**src/rtl/bus_master_port.sv**
```systemverilog
// bus_master_port: bus requester that waits for its grant, runs the address/data handshake and reports completion; BMP_TIMEOUT_EN adds an abort timer
module bus_master_port #(
  parameter logic [1:0] MASTER_ID = 2'b11,
  parameter int ADDR_W = 12,
  parameter int DATA_W = 8,
  parameter int TIMEOUT_CYCLES = 255
) (
  input  logic              clk,
  input  logic              rstn,
  input  logic              start,
  input  logic              mode,
  input  logic [ADDR_W-1:0] addr,
  input  logic [DATA_W-1:0] wdata,
  output logic [DATA_W-1:0] rdata,
  output logic              done,
  output logic              err,
  output logic              busy,
  output logic              breq,
  input  logic [1:0]        bgrant,
  output logic              m_valid,
  output logic              m_mode,
  output logic [ADDR_W-1:0] m_addr,
  output logic [DATA_W-1:0] m_wdata,
  input  logic              s_ready,
  input  logic              s_rvalid,
  input  logic [DATA_W-1:0] s_rdata
);
  typedef enum logic [2:0] {S_IDLE, S_REQ, S_ADDR, S_RDATA, S_DONE} state_t;
  state_t state_q, state_d;
  logic [DATA_W-1:0] rdata_q, rdata_d, m_wdata_q, m_wdata_d;
  logic [ADDR_W-1:0] m_addr_q, m_addr_d;
  logic done_q, done_d, err_q, err_d, busy_q, busy_d, breq_q, breq_d;
  logic m_valid_q, m_valid_d, m_mode_q, m_mode_d;
  logic granted;
  assign granted = bgrant == MASTER_ID;
`ifdef BMP_TIMEOUT_EN
  localparam int CNT_W = ($clog2(TIMEOUT_CYCLES + 1) > 8) ? $clog2(TIMEOUT_CYCLES + 1) : 8;
  logic [CNT_W-1:0] cnt_q, cnt_d;
  logic active;
  assign active = state_q inside {S_REQ, S_ADDR, S_RDATA};
  // Abort timer: cleared when a command is accepted, runs while the transfer is in flight
  always_ff @(posedge clk or negedge rstn)
    if (!rstn) cnt_q <= '0;
    else cnt_q <= cnt_d;
`else
  logic unused_timeout;
  assign unused_timeout = |TIMEOUT_CYCLES;
`endif
  // Next-state and next-output logic; DONE markers are derived from the next state so all paths into DONE agree
  always_comb begin
    state_d = state_q;
    rdata_d = rdata_q;
    done_d = 1'b0;
    err_d = 1'b0;
    busy_d = busy_q;
    breq_d = breq_q;
    m_valid_d = m_valid_q;
    m_mode_d = m_mode_q;
    m_addr_d = m_addr_q;
    m_wdata_d = m_wdata_q;
    case (state_q)
      S_IDLE: if (start) begin
        m_mode_d = mode;
        m_addr_d = addr;
        m_wdata_d = wdata;
        busy_d = 1'b1;
        breq_d = 1'b1;
        state_d = S_REQ;
      end
      S_REQ: if (granted) begin
        m_valid_d = 1'b1;
        state_d = S_ADDR;
      end
      S_ADDR: if (s_ready) begin
        m_valid_d = 1'b0;
        state_d = m_mode_q ? S_DONE : S_RDATA;
      end else if (!granted) begin
        m_valid_d = 1'b0;
        state_d = S_REQ;
      end
      S_RDATA: if (s_rvalid) begin
        rdata_d = s_rdata;
        state_d = S_DONE;
      end
      default: state_d = S_IDLE;
    endcase
`ifdef BMP_TIMEOUT_EN
    cnt_d = (state_q == S_IDLE && start) ? '0 : cnt_q;
    if (active && cnt_q == CNT_W'(TIMEOUT_CYCLES)) begin
      state_d = S_DONE;
      err_d = 1'b1;
      m_valid_d = 1'b0;
      rdata_d = rdata_q;
    end else if (active) begin
      cnt_d = cnt_q + CNT_W'(1);
    end
`endif
    if (state_d == S_DONE) begin
      done_d = 1'b1;
      busy_d = 1'b0;
      breq_d = 1'b0;
    end
  end
  // State and registered outputs, all cleared asynchronously
  always_ff @(posedge clk or negedge rstn)
    if (!rstn) begin
      state_q <= S_IDLE;
      rdata_q <= '0;
      done_q <= 1'b0;
      err_q <= 1'b0;
      busy_q <= 1'b0;
      breq_q <= 1'b0;
      m_valid_q <= 1'b0;
      m_mode_q <= 1'b0;
      m_addr_q <= '0;
      m_wdata_q <= '0;
    end else begin
      state_q <= state_d;
      rdata_q <= rdata_d;
      done_q <= done_d;
      err_q <= err_d;
      busy_q <= busy_d;
      breq_q <= breq_d;
      m_valid_q <= m_valid_d;
      m_mode_q <= m_mode_d;
      m_addr_q <= m_addr_d;
      m_wdata_q <= m_wdata_d;
    end
  assign rdata = rdata_q;
  assign done = done_q;
  assign err = err_q;
  assign busy = busy_q;
  assign breq = breq_q;
  assign m_valid = m_valid_q;
  assign m_mode = m_mode_q;
  assign m_addr = m_addr_q;
  assign m_wdata = m_wdata_q;
endmodule

```
**config.mk**
```make
export PLATFORM = ihp-sg13g2
export DESIGN_NAME = bus_master_port
export DESIGN_NICKNAME = d
export VERILOG_FILES = /design/src/rtl/bus_master_port.sv
export SDC_FILE = /design/constraint.sdc
export NUM_CORES = 1
export LEC_CHECK = 0
export BUFFER_PORTS_ARGS = -buffer_cell sg13g2_buf_2
export CORE_MARGIN = 20
export CORE_UTILIZATION = 42
export CTS_BUF_LIST = sg13g2_buf_4 sg13g2_buf_8
export CTS_CLUSTER_SIZE = 8
export DETAILED_ROUTE_END_ITERATION = 7
export HOLD_SLACK_MARGIN = 0.06
export PLACE_DENSITY = 0.73
export SLEW_MARGIN = 25
export SYNTH_ARGS = -nofsm -noshare
export SYNTH_HDL_FRONTEND = slang
export SYNTH_SLANG_ARGS = --single-unit
```
**constraint.sdc**
```tcl
create_clock -name clk -period 1.05 [get_ports clk]
set_input_delay 0.105 -clock clk [delete_from_list [all_inputs] [get_ports clk]]
set_output_delay 0.105 -clock clk [all_outputs]
set_load 0.03 [all_outputs]
```
==> impl_metrics.toml, run 1 <==
[setup_path]
path_buf_inv = 0
r2r_cells = 3
worstSetupPathType = "flip-flop to flip-flop"
crit_slowest_cell = "dfrbpq_1"
start_kind = "flip-flop"
max_stage_delay_ns = 0.24
r2r_end = "rdata[6]"
worstSetupEndpoint = "rdata[6]"
crit_fanout = 8
required_ns = 1.15
cp.depth = 3
cpLargestDelayFamily = "simple AND/OR/NAND/NOR gates"
r2r_start = "state_q[1]"
arrival_ns = 1.05
path_cells = "nand2b_1, nor2_2, mux2_1"
reg2reg_setup_slack_ns = 0.1
cp-startpoint = "state_q[1]"
cp-end-kind = "flip-flop"

[clock_network]
postCtsResizedCells = 0
root_buffer = "buf_4"
clk_latency_ns = 0.22
clk_pin_slew_ns = 0.04
cts_max_level = 3
cts_buffers = 9
max-clock-path-buffers = 2
holdBufCountCts = 0
clock_sinks = 34
cts_tree = "built"
postCtsSetupBuffers = 0

[synthesis]
yosys_warnings = 1
avgSynthCellArea_sq_um = 26.49
synth_cell_types = 15
synthCells = 95
synth_seq_area_share_pct = 66.19
synth-seq-cells = 34
syn_nets = 131
syn-cell-area_sq_um = 2517

[drt]
ant_nets = 0
vias_per_cell = 5.333
drc = 0
routed_wl_mm = 5.561
vias = 1008
wl_metal3_mm = 2.371
drt_iter0_drc = 28
firstDrtPassIters = 4
wl_per_cell_um = 29.42
highest_layer = "Metal4"
wl_metal2_mm = 3.120
metal4RoutedLength_um = 68

[global_route]
first_global_vias = 1060
grtUsageTotal_pct = 5.462
grt_pass1_wl_mm = 7.819
grt_overflow = 0
antenna_found_initial = 0
grt_max_degree = 9

[pwr]
p_leak_nw = 154.7
ir_drop_uv = 9278
power.density_nw_per_um2 = 1555

[final_layout]
final_cell_area_sq_um = 3411
num_antenna_cells = 0
nFillCells = 288
area_growth_pct = 35.54
layout.nets = 221
final_cell_mix = "buf_2, dfrbpq_1, mux2_1"
final_util_pct = 61.84
drive_gt1_share_pct = 43.39
final_common_cell = "buf_2"

[timing]
worst_hold_slack_ns = 0.07249
finalSetupViolations = 0
min_period_ns = 0.9526
rsz0062_at_grt = "false"
fmax_ghz = 1.050
tightest_slew_ns = 0.2334
fin_skew_ns = 0.003925
hold_viol = 0
maxSlewHeadroom_pct = 90.69
setup-tns-final_ns = 0
fin_crit_sh_pct = 90.72
slew_violations = 0
drv_fanout = 0

[die]
tap_cells = 0
fp.dieW_um = 117.4
dieArea_sq_um = 13780
start_util_pct = 45.63
rows = 19
ioPinCount = 70
dieHeight_um = 117.4
coreArea_sq_um = 5516

[place]
post_dp_cell_area_sq_um = 3133
dpl.hpwl_mm = 4.417
gp_congestion = 0.5738
port_buffers = 68

[flow_run]
drv_cap = 0

[run_status]
outcome = "complete, no violations"

[worst_hold_path]
hold_class = "primary input to flip-flop"
synthesized netlist by cell type:
cell	n	area (sq um)
dfrbpq_1	34	1666
mux2_1	30	544.3
a21oi_1	4	36.29
o21ai_1	4	36.29
nand2_1	3	21.77
nand2b_1	3	27.22
nand3b_1	3	38.10
nor2_1	3	21.77
buf_1	2	14.52
buf_8	2	47.17
inv_1	2	10.89
nor2_2	2	21.77
buf_4	1	14.52
nor2b_1	1	9.072
tielo	1	7.258
kinds of logic (layout without fill, tap and decap cells):
group | Yosys count | after routing | share of synthesized area [%]
compound gates | 8 | 8 | 2.884
buf+inv | 7 | 101 | 3.461
flops | 34 | 34 | 66.19
mux | 30 | 30 | 21.63
other cells | 1 | 1 | 0.2884
simple gates | 15 | 15 | 5.552
worst register-to-register path, stage delays in order, from the launching register on:
cell and delay (ns):
dfrbpq_1 0.24, nand2b_1 0.14, nor2_2 0.23, mux2_1 0.22
routing by layer:
metal / vias to the layer above / GRT usage, %
Metal1: 537 / -
Metal2: 458 / 13.87
Metal3: 13 / 8.634
Metal4: 0 / 0
Metal5: - / 0
power by group:
part	internal, mW	switching [mW]
combinational	0.846	0.981
sequential	2.60	0.240
clock	0.331	0.306
total	3.78	1.53
worst min path at each step:
stage | to | slack, ns | start | depth (start not counted)
floorplan | breq | 0.20 | rstn | 0
global placement | breq | 0.29 | breq | 2
detailed placement | m_addr[5] | 0.30 | addr[5] | 2
CTS | rdata[7] | 0.06 | s_rdata[7] | 2
global route | m_addr[10] | 0.06 | addr[10] | 2
finish | rdata[7] | 0.07 | s_rdata[7] | 2
state kept, by name (all words and copies together), names as in the netlist:
register and cells:
breq 1, done 1, m_addr 12, m_mode 1
m_valid 1, m_wdata 8, rdata 8, state_q 2
final cells by class:
| class | instances | area, sq um | area share (%) |
|---|---|---|---|
| tie cells | 1 | 7.258 | 0.2128 |
| clock buffers | 9 | 130.6 | 3.830 |
| flip-flops and latches | 34 | 1666 | 48.83 |
| clock inverters | 6 | 32.66 | 0.9574 |
| repair buffers | 84 | 807.4 | 23.67 |
| multi-input cells | 53 | 756.6 | 22.18 |
| inverters | 2 | 10.89 | 0.3191 |
stage by stage:
step	instances	setup WS [ns]	power [mW]
global route	189	0.03798	5.534
finish	189	0.09740	5.303
detailed placement	167	0.1085	4.693
floorplan	95	0.1463	4.046
CTS	182	0.1005	5.328
global placement	167	0.1551	4.643
Power figures use the tool's default switching activity.
==> run 2, diff against run 1 <==
--- a/config.mk
+++ b/config.mk
@@ -13,6 +13,8 @@
 export DETAILED_ROUTE_END_ITERATION = 7
 export HOLD_SLACK_MARGIN = 0.06
 export PLACE_DENSITY = 0.73
+export RECOVER_POWER = 25
+export SKIP_CTS_REPAIR_TIMING = 1
 export SLEW_MARGIN = 25
 export SYNTH_ARGS = -nofsm -noshare
 export SYNTH_HDL_FRONTEND = slang
==> impl_metrics.toml, run 2 (same netlist as run 1, synthesis figures left out) <==
[drt]
ant_nets = 0
firstDrtPassIters = 4
vias_per_cell = 5.333
drt_iter0_drc = 28
wl_per_cell_um = 29.41
drc = 0
vias = 1008
routed_wl_mm = 5.558

[pwr]
switchingPower_mw = 1.528
p_leak_nw = 154.6
p_comb_share_pct = 34.4
ir_drop_uv = 9279
p_clk_share_pct = 12.0
power.density_nw_per_um2 = 1555
p_sw_share_pct = 28.81
seq_power_share_pct = 53.5
power_mw = 5.302
internal_power_mw = 3.775

[clock_network]
cts_buffers = 9
max-clock-path-buffers = 2
clock_sinks = 34
cts_tree = "built"
clk_pin_slew_ns = 0.04
root_buffer = "buf_4"
clk_latency_ns = 0.22
cts_max_level = 3

[die]
dieHeight_um = 117.4
fp.dieW_um = 117.4
coreArea_sq_um = 5516
start_util_pct = 45.63
tap_cells = 0
ioPinCount = 70
dieArea_sq_um = 13780
rows = 19

[final_layout]
area_growth_pct = 35.47
largest_reg_flops = 12
final_util_pct = 61.81
final_cell_area_sq_um = 3409
layout.nets = 221
nFillCells = 289
final_common_cell = "buf_2"
num_antenna_cells = 0
drive_gt1_share_pct = 42.86
final_cell_mix = "buf_2, dfrbpq_1, mux2_1"

[setup_path]
crit_fanout = 8
cp-startpoint = "state_q[1]"
reg2reg_setup_slack_ns = 0.1
r2r_cells = 3
start_kind = "flip-flop"
worstSetupEndpoint = "rdata[6]"
arrival_ns = 1.05
worstSetupPathType = "flip-flop to flip-flop"
r2r_start = "state_q[1]"
required_ns = 1.15
cp-end-kind = "flip-flop"
r2r_end = "rdata[6]"

[timing]
min_period_ns = 0.9526
tightest_slew_ns = 0.2334
rsz0062_at_grt = "false"
hold_viol = 0
slew_violations = 0
finalSetupViolations = 0
drv_fanout = 0
maxSlewHeadroom_pct = 90.69
fmax_ghz = 1.050
setup-tns-final_ns = 0
fin_crit_sh_pct = 90.72
fin_skew_ns = 0.003925

[flow_run]
drv_cap = 0

[worst_hold_path]
hold_depth = 2
hold_class = "primary input to flip-flop"

[place]
port_buffers = 68
post_dp_cell_area_sq_um = 3133
dpl.hpwl_mm = 4.417
gp_congestion = 0.5738

[global_route]
grt_pass1_wl_mm = 7.819
grtUsageTotal_pct = 5.462
antenna_found_initial = 0
first_global_vias = 1060
grt_overflow = 0
grt_max_degree = 9

[run_status]
outcome = "complete, no violations"
==> run 2: final cells by class <==
| class | instances | area (sq um) | area share (%) |
|---|---|---|---|
| Tie cell | 1 | 7.258 | 0.2129 |
| Timing Repair Buffer | 84 | 805.6 | 23.63 |
| Multi-Input combinational cell | 53 | 756.6 | 22.19 |
| Sequential cell | 34 | 1666 | 48.86 |
| Inverter | 2 | 10.89 | 0.3193 |
| Clock inverter | 6 | 32.66 | 0.9580 |
| Clock buffer | 9 | 130.6 | 3.832 |
==> run 2: routing by layer <==
metal,track usage (%),routed length (um),vias to the layer above
Metal1,-,-,537
Metal2,13.87,3119,458
Metal3,8.634,2370,13
Metal4,0,68,0
Metal5,0,0,-
==> run 2: critical path, cell delays in order, from the launching register on <==
cell	delay, ns
dfrbpq_1	0.24
nand2b_1	0.14
nor2_2	0.23
mux2_1	0.22
==> run 2: power groups by stage <==
stage	clock (mW)	sequential (mW)	combinational, mW
3_3_place_gp	0	2.83	1.81
3_5_place_dp	0	2.85	1.84
6_report	0.637	2.84	1.83
4_1_cts	0.648	2.84	1.84
2_1_floorplan	0	3.34	0.702
5_1_grt	0.703	2.89	1.94
==> run 2: worst min-delay path by stage <==
| stage | startpoint | to | slack, ns |
|---|---|---|---|
| floorplan | rstn | breq | 0.20 |
| global placement | breq | breq | 0.29 |
| detailed placement | addr[5] | m_addr[5] | 0.30 |
| CTS | s_rdata[7] | rdata[7] | 0.06 |
| global route | addr[10] | m_addr[10] | 0.06 |
| finish | s_rdata[7] | rdata[7] | 0.07 |
==> run 2: metrics by stage <==
stage               hold slack, ns  std cells  setup WS [ns]
floorplan                   0.2020         95         0.1463
global placement            0.2925        167         0.1551
detailed placement          0.2988        167         0.1085
CTS                        0.06471        182         0.1005
global route               0.05623        189        0.03798
finish                     0.07249        189        0.09740
==> run 3, diff against run 2 <==
--- a/config.mk
+++ b/config.mk
@@ -11,6 +11,7 @@
 export CTS_BUF_LIST = sg13g2_buf_4 sg13g2_buf_8
 export CTS_CLUSTER_SIZE = 8
 export DETAILED_ROUTE_END_ITERATION = 7
+export GPL_TIMING_DRIVEN = 0
 export HOLD_SLACK_MARGIN = 0.06
 export PLACE_DENSITY = 0.73
 export RECOVER_POWER = 25
==> impl_metrics.toml, run 3 (same netlist as run 1, synthesis figures left out) <==
[flow_run]
drv_cap = 0

[timing]
fin_crit_sh_pct = 93.00
hold_viol = 0
fin_skew_ns = 0.004546
tightest_slew_ns = 0.2435
finalSetupViolations = 0
maxSlewHeadroom_pct = 90.29
worst_hold_slack_ns = 0.07510
slew_violations = 0
setup-tns-final_ns = 0
min_period_ns = 0.9765
rsz0062_at_grt = "false"
fin_ws_ns = 0.07355
fmax_ghz = 1.024
drv_fanout = 0

[final_layout]
final_common_cell = "buf_2"
drive_gt1_share_pct = 41.58
num_antenna_cells = 0
final_cell_area_sq_um = 3640
area_growth_pct = 44.63
final_cell_mix = "buf_2, dfrbpq_1, mux2_1"
instances_no_fill = 202
layout.nets = 234
largest_reg_flops = 12

[pwr]
power.density_nw_per_um2 = 1488
internal_power_mw = 3.862
seq_power_share_pct = 52.4
p_clk_share_pct = 11.9
p_leak_nw = 148.1
p_sw_share_pct = 28.69
ir_drop_uv = 15400
switchingPower_mw = 1.554
p_comb_share_pct = 35.7

[drt]
vias = 1035
routed_wl_mm = 5.708
vias_per_cell = 5.124
wl_per_cell_um = 28.26
drt_iter0_drc = 33
ant_nets = 0
drc = 0
firstDrtPassIters = 4

[clock_network]
cts_tree = "built"
clk_pin_slew_ns = 0.04
cts_max_level = 3
cts_buffers = 9
clock_sinks = 34
root_buffer = "buf_4"
clk_latency_ns = 0.22
max-clock-path-buffers = 2

[die]
tap_cells = 0
coreArea_sq_um = 5516
start_util_pct = 45.63
rows = 19
dieArea_sq_um = 13780
ioPinCount = 70
dieHeight_um = 117.4
fp.dieW_um = 117.4

[global_route]
first_global_vias = 1091
grtUsageTotal_pct = 5.691
antenna_found_initial = 0
grt_overflow = 0
grt_pass1_wl_mm = 7.992
grt_max_degree = 9

[setup_path]
required_ns = 1.15
start_kind = "flip-flop"
r2r_end = "m_addr[4]"
max_stage_delay_ns = 0.26
cp-startpoint = "state_q[0]"
r2r_cells = 5
reg2reg_setup_slack_ns = 0.07
path_cells = "nand3b_1, buf_4, buf_8, buf_4, mux2_1"
worstSetupPathType = "flip-flop to flip-flop"
crit_fanout = 8
cpMostUsedCell = "buf_4"
r2r_start = "state_q[0]"
arrival_ns = 1.08
cp-end-kind = "flip-flop"
crit_slowest_cell = "dfrbpq_1"

[place]
port_buffers = 68
dp_cells = 170
pre_cts_slack_ns = -0.03837
post_dp_cell_area_sq_um = 3184
gp_congestion = 0.5761
dpl.hpwl_mm = 4.369

[worst_hold_path]
hold_class = "primary input to flip-flop"
hold_depth = 2
min_from = "s_rdata[4]"
min_delay_worst_endpoint = "rdata[4]"

[run_status]
outcome = "complete, no violations"
run 3: cell count changes in the layout (fill, tap and decap cells not counted), sizes merged:
| cell | change |
|---|---|
| dlygate4sd3 | +10 |
| buf | +3 |
run 3: layout make-up:
class | instances | area, sq um
multi-input combinational | 53 | 756.6
buffer | 5 | 76.20
tie | 1 | 7.258
clock inverter | 6 | 32.66
fill | 254 | 1876
timing repair buffer | 92 | 958.0
inverter | 2 | 10.89
sequential | 34 | 1667
clock buffer | 9 | 130.6
run 3: worst max-delay path by stage:
stage / to / depth (start not counted) / slack (ns)
floorplan: rdata[0] / 3 / 0.15
global placement: rdata[1] / 3 / 0.16
detailed placement: m_wdata[3] / 5 / -0.04
CTS: m_mode / 5 / -0.05
global route: m_wdata[4] / 5 / 0.02
finish: m_addr[4] / 5 / 0.07
run 3: power by group through the flow:
| stage | combinational, mW | sequential (mW) | clock [mW] |
|---|---|---|---|
| global route | 2.05 | 2.89 | 0.725 |
| floorplan | 0.702 | 3.34 | 0 |
| finish | 1.93 | 2.84 | 0.643 |
| CTS | 1.90 | 2.84 | 0.661 |
| detailed placement | 1.90 | 2.85 | 0 |
| global placement | 1.85 | 2.83 | 0 |
run 3: worst max-delay path, delay by kind of cell (launching register included):
family,cells,cell delay [ns]
buffers and inverters,3,0.32
DFF,1,0.26
muxes,1,0.17
and+or+nand+nor,1,0.12
run 3: per-stage QoR:
stage / utilization, % / total power, mW
2_1_floorplan: - / 4.046
3_3_place_gp: 56.81 / 4.678
3_5_place_dp: 57.73 / 4.745
4_1_cts: 60.69 / 5.402
5_1_grt: 65.99 / 5.657
6_report: 65.99 / 5.416
run 3: routing by layer:
metal	global-route usage [%]	part of all wire [%]	wire (um)
Metal3	9.485	44	2517
Metal5	0	0	0
Metal4	0	0.12	7
Metal2	13.80	56	3183
